[src/rtl/camera_pattern_source_if.sv]
//============================================================================
// Module   : camera_pattern_source_if
// Brief    : Control inputs and OV7670-style output bus of the pattern source.
// Revision : 1.0
//============================================================================
`default_nettype none

interface camera_pattern_source_if;
    logic        en;
    logic [1:0]  pattern_sel;
    logic [15:0] color;
    logic        vsync;
    logic        href;
    logic [7:0]  d;
    logic        frame_done;
    logic [7:0]  frame_cnt;
    logic [15:0] frame_sum;

    modport master (
        input  en, pattern_sel, color,
        output vsync, href, d, frame_done, frame_cnt, frame_sum
    );

    modport slave (
        output en, pattern_sel, color,
        input  vsync, href, d, frame_done, frame_cnt, frame_sum
    );
endinterface

`default_nettype wire

[src/rtl/camera_pattern_source.sv]
//============================================================================
// Module   : camera_pattern_source
// Brief    : Synthetic camera emitting RGB565 test frames; CAM_SRC_CHECKSUM_EN
//            adds a per-frame byte checksum on FRAME_SUM.
// Revision : 1.0
//============================================================================
`default_nettype none

module camera_pattern_source #(
    parameter int H_ACTIVE    = 176,
    parameter int V_ACTIVE    = 144,
    parameter int H_BLANK     = 32,
    parameter int VSYNC_LINES = 3,
    parameter int V_BACK      = 17,
    parameter int V_FRONT     = 10
) (
    input  wire logic                 clk,
    input  wire logic                 rst,
    camera_pattern_source_if.master   cam
);
    localparam int L     = 2 * H_ACTIVE + H_BLANK;
    localparam int BAR_W = (H_ACTIVE >= 8) ? (H_ACTIVE / 8) : 1;

    localparam logic [15:0] c_l_last   = 16'(L - 1);
    localparam logic [15:0] c_act_last = 16'(2 * H_ACTIVE - 1);
    localparam logic [15:0] c_hb_last  = 16'(H_BLANK - 1);
    localparam logic [15:0] c_y_last   = 16'(V_ACTIVE - 1);
    localparam logic [15:0] c_vs_last  = 16'(VSYNC_LINES - 1);
    localparam logic [15:0] c_vb_last  = 16'(V_BACK - 1);
    localparam logic [15:0] c_vf_last  = 16'(V_FRONT - 1);
    localparam logic [15:0] c_bar_w    = 16'(BAR_W);

    localparam logic [2:0] c_ST_IDLE   = 3'd0;
    localparam logic [2:0] c_ST_SYNC   = 3'd1;
    localparam logic [2:0] c_ST_BACK   = 3'd2;
    localparam logic [2:0] c_ST_ACTIVE = 3'd3;
    localparam logic [2:0] c_ST_HBLANK = 3'd4;
    localparam logic [2:0] c_ST_FRONT  = 3'd5;

    logic [2:0]  r_state;
    logic [15:0] r_col;
    logic [15:0] r_line;
    logic [15:0] r_y;
    logic [1:0]  r_sel;
    logic [15:0] r_color;

    logic        r_vsync;
    logic        r_href;
    logic [7:0]  r_d;
    logic        r_done;
    logic [7:0]  r_frame_cnt;

    logic [15:0] w_lines_last;
    logic        w_period_end;
    logic        w_frame_end;
    logic        w_enter_sync;
    logic        w_active;
    logic [2:0]  w_next_blank;
    logic [15:0] w_x;
    logic [15:0] w_bar;
    logic [2:0]  w_bar_idx;
    logic [7:0]  w_grey;
    logic [15:0] w_pixel;
    logic [7:0]  w_byte;

    always_comb begin
        w_lines_last = c_vf_last;
        w_next_blank = cam.en ? c_ST_SYNC : c_ST_IDLE;
        case (r_state)
            c_ST_SYNC: begin
                w_lines_last = c_vs_last;
                w_next_blank = c_ST_BACK;
            end
            c_ST_BACK: begin
                w_lines_last = c_vb_last;
                w_next_blank = c_ST_ACTIVE;
            end
            default: ;
        endcase
    end

    assign w_period_end = (r_col == c_l_last) && (r_line == w_lines_last);
    assign w_frame_end  = (r_state == c_ST_FRONT) && w_period_end;
    assign w_enter_sync = cam.en && ((r_state == c_ST_IDLE) || w_frame_end);
    assign w_active     = (r_state == c_ST_ACTIVE);

    // Pixel generation runs one clock ahead of the registered byte bus.
    assign w_x       = {1'b0, r_col[15:1]};
    assign w_bar     = w_x / c_bar_w;
    assign w_bar_idx = (w_bar > 16'd7) ? 3'd7 : w_bar[2:0];
    assign w_grey    = w_x[7:0];

    always_comb begin
        w_pixel = r_color;
        case (r_sel)
            2'd1: begin
                case (w_bar_idx)
                    3'd0:    w_pixel = 16'hFFFF;
                    3'd1:    w_pixel = 16'hFFE0;
                    3'd2:    w_pixel = 16'h07FF;
                    3'd3:    w_pixel = 16'h07E0;
                    3'd4:    w_pixel = 16'hF81F;
                    3'd5:    w_pixel = 16'hF800;
                    3'd6:    w_pixel = 16'h001F;
                    default: w_pixel = 16'h0000;
                endcase
            end
            2'd2:    w_pixel = {w_grey[7:3], w_grey[7:2], w_grey[7:3]};
            2'd3:    w_pixel = (w_x[3] ^ r_y[3]) ? 16'hFFFF : 16'h0000;
            default: w_pixel = r_color;
        endcase
    end

    assign w_byte = r_col[0] ? w_pixel[7:0] : w_pixel[15:8];

    always_ff @(posedge clk or posedge rst) begin
        if (rst) begin
            r_state <= c_ST_IDLE;
            r_col   <= 16'd0;
            r_line  <= 16'd0;
            r_y     <= 16'd0;
            r_sel   <= 2'd0;
            r_color <= 16'd0;
        end else begin
            if (w_enter_sync) begin
                r_sel   <= cam.pattern_sel;
                r_color <= cam.color;
            end
            case (r_state)
                c_ST_IDLE: begin
                    r_col  <= 16'd0;
                    r_line <= 16'd0;
                    if (cam.en) r_state <= c_ST_SYNC;
                end
                c_ST_SYNC, c_ST_BACK, c_ST_FRONT: begin
                    r_y <= 16'd0;
                    if (r_col == c_l_last) begin
                        r_col  <= 16'd0;
                        r_line <= w_period_end ? 16'd0 : r_line + 16'd1;
                    end else begin
                        r_col <= r_col + 16'd1;
                    end
                    if (w_period_end) r_state <= w_next_blank;
                end
                c_ST_ACTIVE: begin
                    if (r_col == c_act_last) begin
                        r_col   <= 16'd0;
                        r_state <= c_ST_HBLANK;
                    end else begin
                        r_col <= r_col + 16'd1;
                    end
                end
                c_ST_HBLANK: begin
                    if (r_col == c_hb_last) begin
                        r_col <= 16'd0;
                        if (r_y == c_y_last) begin
                            r_state <= c_ST_FRONT;
                        end else begin
                            r_y     <= r_y + 16'd1;
                            r_state <= c_ST_ACTIVE;
                        end
                    end else begin
                        r_col <= r_col + 16'd1;
                    end
                end
                default: r_state <= c_ST_IDLE;
            endcase
        end
    end

    always_ff @(posedge clk or posedge rst) begin
        if (rst) begin
            r_vsync     <= 1'b0;
            r_href      <= 1'b0;
            r_d         <= 8'h00;
            r_done      <= 1'b0;
            r_frame_cnt <= 8'd0;
        end else begin
            r_vsync <= (r_state == c_ST_SYNC);
            r_href  <= w_active;
            r_d     <= w_active ? w_byte : 8'h00;
            r_done  <= w_frame_end;
            if (w_frame_end) r_frame_cnt <= r_frame_cnt + 8'd1;
        end
    end

    assign cam.vsync      = r_vsync;
    assign cam.href       = r_href;
    assign cam.d          = r_d;
    assign cam.frame_done = r_done;
    assign cam.frame_cnt  = r_frame_cnt;

`ifdef CAM_SRC_CHECKSUM_EN
    logic [15:0] r_acc;
    logic [15:0] r_frame_sum;

    // Frame-end and SYNC entry can share an edge: FRAME_SUM takes the old total.
    always_ff @(posedge clk or posedge rst) begin
        if (rst) begin
            r_acc       <= 16'd0;
            r_frame_sum <= 16'd0;
        end else begin
            if (w_enter_sync)  r_acc <= 16'd0;
            else if (w_active) r_acc <= r_acc + {8'h00, w_byte};
            if (w_frame_end)   r_frame_sum <= r_acc;
        end
    end

    assign cam.frame_sum = r_frame_sum;
`else
    assign cam.frame_sum = 16'd0;
`endif

endmodule

`default_nettype wire

[src/flat_wrapper.sv]
// flat-port wrapper written by rule: the top's interface ports become plain ports
module camera_pattern_source_flat 
#(
    parameter int H_ACTIVE    = 176,
    parameter int V_ACTIVE    = 144,
    parameter int H_BLANK     = 32,
    parameter int VSYNC_LINES = 3,
    parameter int V_BACK      = 17,
    parameter int V_FRONT     = 10
)
  (clk, rst, cam_en, cam_pattern_sel, cam_color, cam_vsync, cam_href, cam_d, cam_frame_done, cam_frame_cnt, cam_frame_sum);
  camera_pattern_source_if cam_i ();
  input  wire logic clk;
  input  wire logic rst;
  input wire logic [$bits(cam_i.en)-1:0] cam_en;
  input wire logic [$bits(cam_i.pattern_sel)-1:0] cam_pattern_sel;
  input wire logic [$bits(cam_i.color)-1:0] cam_color;
  output wire logic [$bits(cam_i.vsync)-1:0] cam_vsync;
  output wire logic [$bits(cam_i.href)-1:0] cam_href;
  output wire logic [$bits(cam_i.d)-1:0] cam_d;
  output wire logic [$bits(cam_i.frame_done)-1:0] cam_frame_done;
  output wire logic [$bits(cam_i.frame_cnt)-1:0] cam_frame_cnt;
  output wire logic [$bits(cam_i.frame_sum)-1:0] cam_frame_sum;
  assign cam_i.en = cam_en;
  assign cam_i.pattern_sel = cam_pattern_sel;
  assign cam_i.color = cam_color;
  assign cam_vsync = cam_i.vsync;
  assign cam_href = cam_i.href;
  assign cam_d = cam_i.d;
  assign cam_frame_done = cam_i.frame_done;
  assign cam_frame_cnt = cam_i.frame_cnt;
  assign cam_frame_sum = cam_i.frame_sum;
  camera_pattern_source #(.H_ACTIVE(H_ACTIVE), .V_ACTIVE(V_ACTIVE), .H_BLANK(H_BLANK), .VSYNC_LINES(VSYNC_LINES), .V_BACK(V_BACK), .V_FRONT(V_FRONT)) u_core (.clk(clk), .rst(rst), .cam(cam_i));
endmodule
[config.mk]
export PLATFORM = asap7
export DESIGN_NAME = camera_pattern_source_flat
export DESIGN_NICKNAME = d
export VERILOG_FILES = /design/src/rtl/camera_pattern_source_if.sv /design/src/rtl/camera_pattern_source.sv /design/src/flat_wrapper.sv
export SDC_FILE = /design/constraint.sdc
export NUM_CORES = 1
export LEC_CHECK = 0
export ABC_AREA = 1
export BUFFER_PORTS_ARGS = -buffer_cell BUFx2_ASAP7_75t_R
export CAP_MARGIN = 20
export CORE_ASPECT_RATIO = 0.9
export CORE_MARGIN = 1.5
export CORE_UTILIZATION = 30
export CORNER = TC
export DETAILED_ROUTE_END_ITERATION = 10
export HOLD_SLACK_MARGIN = 2.0
export PLACE_DENSITY_LB_ADDON = 0.25
export SLEW_MARGIN = 20
export SYNTH_ARGS = -nofsm -noshare
export SYNTH_HDL_FRONTEND = slang
export SYNTH_SLANG_ARGS = --single-unit
[constraint.sdc]
# times in ps, capacitances in fF
create_clock -name clk -period 2390 [get_ports clk]
set_input_delay 717 -clock clk [delete_from_list [all_inputs] [get_ports clk]]
set_output_delay 717 -clock clk [all_outputs]
set_load 2 [all_outputs]
==> results.ini, run 1 <==
[status]
outcome = finished, final reports clean

[worst_hold_path]
worstHoldPathCells = 1
min_path_type = reg -> reg

[sta]
final.setup_skew_ps = 5.93
final.period_utilization = 0.450
slew-limit-headroom = 0.617
timing_hold_violations_final = 0
worst-slew-pin-transition_ps = 122
setup-tns-final_ps = 0
rsz0062_at_grt = false
finalSetupViolations = 0
maxClockFrequency_mhz = 930
min_clock_period_post_route_ps = 1075
timing.final.ws_setup_ps = 1315
final.hold.worst_slack_ps = 56.3
maxSlewViolCount = 0

[detailed_routing]
drt-initial-drc-count = 101
m4_wirelength_um = 95
routed_wl_mm = 1.87
drt-pass1-iter-count = 2
post-route-drc-count = 0
wirelength_m2_um = 828
routedWlPerCell_um = 1.77
dr_wl_m3_um = 890
route.antenna.remaining_nets = 0
vias_per_cell = 6.60
route.vias.total = 6986

[global_routing]
grt_pass1_wl_mm = 3.09
gr-usage-all-layers = 0.0506
pin_count_of_the_biggest_net_entering_global_routing = 72
grt_pass1_vias = 6339
globalRouteOverflowTotal = 0

[setup_path]
crit_slowest_cell = DFFASRHQNx1_ASAP7_75t_R
critical-path-max-stage-delay_ps = 87
worstPathMaxFanout = 8
worst-endpoint-arrival_ps = 1121
critical_path.endpoint_type = flop
critPathKind = reg -> reg
worst_path_most_repeated_cell = AOI21x1_ASAP7_75t_R
reg2regPathDepth = 37
required_ps = 2436
critPathLaunchType = flop

[cells_and_area]
multi_input_gate_area_um2 = 58.5
mostFrequentLayoutCells = INVx1_ASAP7_75t_R, NAND2x1_ASAP7_75t_R, DFFASRHQNx1_ASAP7_75t_R, TIEHIx1_ASAP7_75t_R, OAI21x1_ASAP7_75t_R
filler_instances = 1629
fin_nets = 949
layout.cells.most_common = INVx1_ASAP7_75t_R
count_of_antenna_diodes_in_the_layout = 0
finish.cell_count_without_fillers = 1059
ff_latch_area_um2 = 33.4
layout-area-overhead-vs-synth_pct = 10.2
layout-drive-gt1-share = 0.184

[logic_synthesis]
synth_top_area_cell = DFFASRHQNx1_ASAP7_75t_R
mappedNetlistArea_um2 = 101
synth-async-reset-ratio = 1.00
synthTopCellsByArea = DFFASRHQNx1_ASAP7_75t_R, NAND2x1_ASAP7_75t_R, OAI21x1_ASAP7_75t_R
postSynthRegisterBits = 88
synth-seq-area-share = 0.331
yosysWarningCount = 1
synth.distinct_cells = 39
synth_largest_type_area_fraction = 0.331
synth_area_per_cell_um2 = 0.125
postSynth.topFlopCell = DFFASRHQNx1_ASAP7_75t_R
syn-instance-count = 810

[clock_tree]
clock_sinks = 88
tritoncts.num_buffers = 9
clock_tree.root_cell = BUFx4_ASAP7_75t_R
cts_setup_buffers = 0
htree_levels = 3
cts.hold.buffers_added = 0
cts_tree = built
cts_max_path_buffers = 2
path_clk_slew_ps = 27
clock_latency_ps = 68
post_cts_resize_count = 0

[place]
setup_slack_at_placement_ps = 1317
portBuffers = 39
globalplace.congestion = 0.542
placed_cells = 1041
dp.final_hpwl_mm = 1.48

[die]
initial_core_util = 0.308
chipWidth_um = 22.3
top_level_ports = 56
coreArea_um2 = 328
die_h_um = 20.4
dieArea_um2 = 455
row_count = 63

[pwr]
power_leakage_nw = 97.0
vdd_drop_max_mv = 0.397
power_dens_cells_mw_per_mm2 = 514

[run]
max_cap_violations = 0

-- final timing paths --
path / start / end / slack, ps
max: u_core.r_col[15]$_DFFE_PP0P_ / u_core.cam.d[3]$_DFF_PP0_ / 1315
min reg2reg: u_core.r_line[9]$_DFFE_PP0P_ / u_core.r_line[9]$_DFFE_PP0P_ / 56
max reg2reg: u_core.r_col[15]$_DFFE_PP0P_ / u_core.cam.d[3]$_DFF_PP0_ / 1315
min: u_core.r_line[9]$_DFFE_PP0P_ / u_core.r_line[9]$_DFFE_PP0P_ / 56
min in group asynchronous: rst / u_core.cam.frame_cnt[7]$_DFFE_PP0P_ / 654
max in group asynchronous: rst / u_core.r_y[8]$_DFFE_PP0P_ / 1593
-- logic make-up after synthesis --
group / synth area share
DFF: 0.331
AOI/OAI and AO/OA: 0.264
buffers and inverters: 0.0890
and+or+nand+nor: 0.288
other: 0.000867
xor gates and xnor gates: 0.0270
-- cell type report --
type	instances	area share
multi-input combinational	552	0.526
tie	104	0.0409
clock inverter	6	0.00459
inverter	130	0.0530
clock buffer	10	0.0101
tap	126	0.0330
timing repair buffer	43	0.0329
sequential	88	0.300
-- synth_stat cells, drive strengths merged, types with 4 or more instances --
| cell type | number |
|---|---|
| NAND2 | 100 |
| AO221 | 6 |
| NOR2 | 64 |
| INV | 130 |
| AND2 | 26 |
| DFFASRHQN | 88 |
| XOR2 | 16 |
| AND3 | 52 |
| AO22 | 4 |
| AOI21 | 64 |
| OAI21 | 65 |
| NAND3 | 24 |
| OA21 | 38 |
| OA211 | 6 |
| AOI211 | 6 |
| OR5 | 5 |
| AND4 | 12 |
| BUF | 38 |
| AO21 | 45 |
| OR3 | 7 |
-- per-layer routing --
layer	track usage	up-vias	part of all wire
M1	-	2797	-
M2	0.126	3901	0.44
M3	0.0971	238	0.48
M4	0.0116	50	0.051
M5	0.0115	0	0.031
M6	0	0	0
M7	0	-	0
-- power breakdown --
part,total (W),internal [W],leakage [nW],switching [W]
clock,0.0000257,0.00000976,1.97,0.0000159
sequential,0.0000282,0.0000282,14.5,0
combinational,0.00000328,0.000000766,80.5,0.00000243
-- state kept, by name, indices dropped and copies added, names as in the netlist --
| register | flops |
|---|---|
| u_core.cam.vsync | 1 |
| u_core.r_line | 16 |
| u_core.r_y | 16 |
| u_core.r_sel | 2 |
| u_core.cam.href | 1 |
| u_core.cam.frame_cnt | 8 |
| u_core.r_color | 16 |
| u_core.cam.frame_done | 1 |
| u_core.r_state | 3 |
| u_core.cam.d | 8 |
| u_core.r_col | 16 |
-- worst max-delay path, delay by kind of cell (launching register included) --
family,cells,cell delay [ps]
AO/OA/AOI/OAI,17,486
XOR/XNOR,2,80
buffers and inverters,4,74
flip-flops,1,87
AND/OR/NAND/NOR,14,317
-- metrics by stage --
stage,util,power [W],cell area (um2)
2_1_floorplan,-,0.0000318,105
3_3_place_gp,0.332,0.0000321,109
3_5_place_dp,0.332,0.0000321,109
4_1_cts,0.337,0.0000578,111
5_1_grt,0.339,0.0000596,111
6_report,0.339,0.0000572,111
Power figures use the tool's default switching activity.
==> run 2, diff against run 1 <==
==> constraint.sdc (replaced) <==
# times in ps, capacitances in fF
create_clock -name clk -period 910 [get_ports clk]
set_input_delay 273 -clock clk [delete_from_list [all_inputs] [get_ports clk]]
set_output_delay 273 -clock clk [all_outputs]
set_load 2 [all_outputs]
==> results.ini, run 2 (synthesis gave the netlist of run 1 again) <==
[status]
outcome = complete, but fails checks
violations = negative setup slack

[die]
row_count = 63  ; unchanged
initial_core_util = 0.308  ; unchanged
dieArea_um2 = 455  ; unchanged
die_h_um = 20.4  ; unchanged
coreArea_um2 = 328  ; unchanged
chipWidth_um = 22.3  ; unchanged
top_level_ports = 56  ; unchanged

[place]
placed_cells = 1135  ; +9.0%
setup_slack_at_placement_ps = -75.8  ; -1393 ps
dp.final_hpwl_mm = 1.55  ; +4.8%
globalplace.congestion = 0.551  ; +1.5%
portBuffers = 39  ; unchanged
placement.cell_area_um2 = 118  ; +7.9%

[setup_path]
required_ps = 956  ; -1480 ps
critical_path.endpoint_type = flop
regToRegStartpoint = u_core.r_col[12]$_DFFE_PP0P_
worstPathMaxFanout = 7  ; -1
worst_path_most_repeated_cell = OAI21x1_ASAP7_75t_R
reg2regPathDepth = 37  ; unchanged
setup.worst_path.start = u_core.r_col[12]$_DFFE_PP0P_
crit_slowest_cell = DFFASRHQNx1_ASAP7_75t_R
critPathKind = reg -> reg
setup.reg_to_reg.worst_slack_ps = -63  ; -1377 ps
critPathLaunchType = flop
worst-endpoint-arrival_ps = 1018  ; -103 ps
critical-path-max-stage-delay_ps = 80  ; -7 ps
regToRegEndpoint = u_core.cam.d[2]$_DFF_PP0_

[pwr]
power_leakage_nw = 124  ; +28%
vdd_drop_max_mv = 1.25  ; +210%
finalPower_w = 0.000153  ; +170%
power_dens_cells_mw_per_mm2 = 1250  ; +140%

[clock_tree]
cts.hold.buffers_added = 0  ; unchanged
clock_sinks = 88  ; unchanged
htree_levels = 3  ; unchanged
cts_max_path_buffers = 2  ; unchanged
clock_latency_ps = 68  ; about the same
cts_tree = built
clock_tree.root_cell = BUFx4_ASAP7_75t_R
path_clk_slew_ps = 25  ; -2 ps
tritoncts.num_buffers = 9  ; unchanged

[detailed_routing]
drt-pass1-iter-count = 3  ; +1
vias_per_cell = 6.38  ; -3.3%
route.vias.total = 7533  ; +7.8%
routed_wl_mm = 1.96  ; +4.9%
drt-initial-drc-count = 138  ; +37%
post-route-drc-count = 0  ; unchanged
routedWlPerCell_um = 1.66  ; -6.0%
route.antenna.remaining_nets = 0  ; unchanged

[sta]
min_clock_period_post_route_ps = 973  ; -103 ps
slew-limit-headroom = 0.338  ; -0.279
worst-slew-pin-transition_ps = 212  ; +89.2 ps
timing.final.ws_setup_ps = -62.6  ; -1377 ps
finalSetupViolations = 8  ; +8
final.setup_skew_ps = 6.22  ; +0.289 ps
maxClockFrequency_mhz = 1030  ; +11%
rsz0062_at_grt = true
timing_hold_violations_final = 0  ; unchanged
final.period_utilization = 1.07  ; +0.619
maxSlewViolCount = 0  ; unchanged

[worst_hold_path]
min_path_type = reg -> reg
worstHoldPathCells = 1  ; unchanged
hold_end = u_core.r_line[9]$_DFFE_PP0P_
hold_wc_startpoint = u_core.r_line[9]$_DFFE_PP0P_

[global_routing]
gr-usage-all-layers = 0.0533  ; +0.00271
grt_pass1_wl_mm = 3.27  ; +5.6%
grt_pass1_vias = 6897  ; +8.8%
pin_count_of_the_biggest_net_entering_global_routing = 67  ; -6.9%
globalRouteOverflowTotal = 0  ; unchanged

[cells_and_area]
post_route_core_utilization = 0.373  ; +0.0342
layout.cells.most_common = INVx1_ASAP7_75t_R
layout-area-overhead-vs-synth_pct = 21.4
finish.cell_count_without_fillers = 1181  ; +12%
fin_nets = 1071  ; +13%
layout-drive-gt1-share = 0.287  ; +0.103
count_of_antenna_diodes_in_the_layout = 0  ; unchanged
postLayoutCellArea_um2 = 122  ; +10%
filler_instances = 1660  ; +1.9%
mostFrequentLayoutCells = INVx1_ASAP7_75t_R, BUFx3_ASAP7_75t_R, NAND2x1_ASAP7_75t_R

[run]
max_cap_violations = 0  ; unchanged

## run 2: cell count changes in the layout (fill, tap and decap cells not counted), sizes merged
| cell | previous run | this run |
|---|---|---|
| BUF | 53 | 177 |
| INV | 136 | 134 |
## run 2: worst max-delay path: cells and delay by family (launching register included)
kind,cells,cell delay [ps]
AO/OA/AOI/OAI,20,498
XOR/XNOR,2,75
buffers and inverters,4,75
flip-flops,1,80
AND/OR/NAND/NOR,11,214
## run 2: area by class of cell
| type | count | area (um2) | share of cell area |
|---|---|---|---|
| Inverter | 130 | 5.93 | 0.0485 |
| Multi-Input combinational cell | 552 | 58.8 | 0.480 |
| Sequential cell | 88 | 33.4 | 0.272 |
| Clock buffer | 12 | 1.47 | 0.0120 |
| Timing Repair Buffer | 165 | 14.4 | 0.118 |
| Tap cell | 126 | 3.67 | 0.0300 |
| Tie cell | 104 | 4.55 | 0.0372 |
| Clock inverter | 4 | 0.306 | 0.00250 |
## run 2: repair_timing
item                       CTS  global route
hold endpoints to repair     0             0
gates resized for setup      3             7
gates cloned                 0             0
setup endpoints to repair    8             8
setup buffers               14            16
pin swaps                   32            44
## run 2: worst max-delay path by stage
stage	to	slack (ps)	depth (start not counted)
after global routing	u_core.cam.d[2]$_DFF_PP0_	-114	37
final	u_core.cam.d[2]$_DFF_PP0_	-63	37
after floorplan	u_core.cam.d[0]$_DFF_PP0_	-74	35
after global placement	u_core.cam.d[2]$_DFF_PP0_	-67	38
after detailed placement	u_core.cam.d[0]$_DFF_PP0_	-76	39
after CTS	u_core.cam.d[3]$_DFF_PP0_	-71	37
## run 2: routing by layer
metal | up-vias | wire, um | share of wire | track usage
M7 | - | 0 | 0 | 0
M6 | 0 | 0 | 0 | 0
M5 | 0 | 53 | 0.027 | 0.0112
M4 | 50 | 79 | 0.040 | 0.0119
M3 | 232 | 948 | 0.48 | 0.104
M2 | 4210 | 883 | 0.45 | 0.131
M1 | 3041 | - | - | -
## run 2: metrics by stage
stage,TNS [ps],hold WS [ps]
after floorplan,-503,56.0
after global placement,-521,57.7
after detailed placement,-581,58.0
after CTS,-503,57.0
after global routing,-835,59.7
final,-427,56.4
## run 2: power breakdown
group / switching (W) / internal (W) / total (W)
clock network: 0.0000398 / 0.0000316 / 0.0000714
registers: 0 / 0.0000742 / 0.0000742
logic: 0.00000626 / 0.00000124 / 0.00000762
total: 0.0000461 / 0.000107 / 0.000153
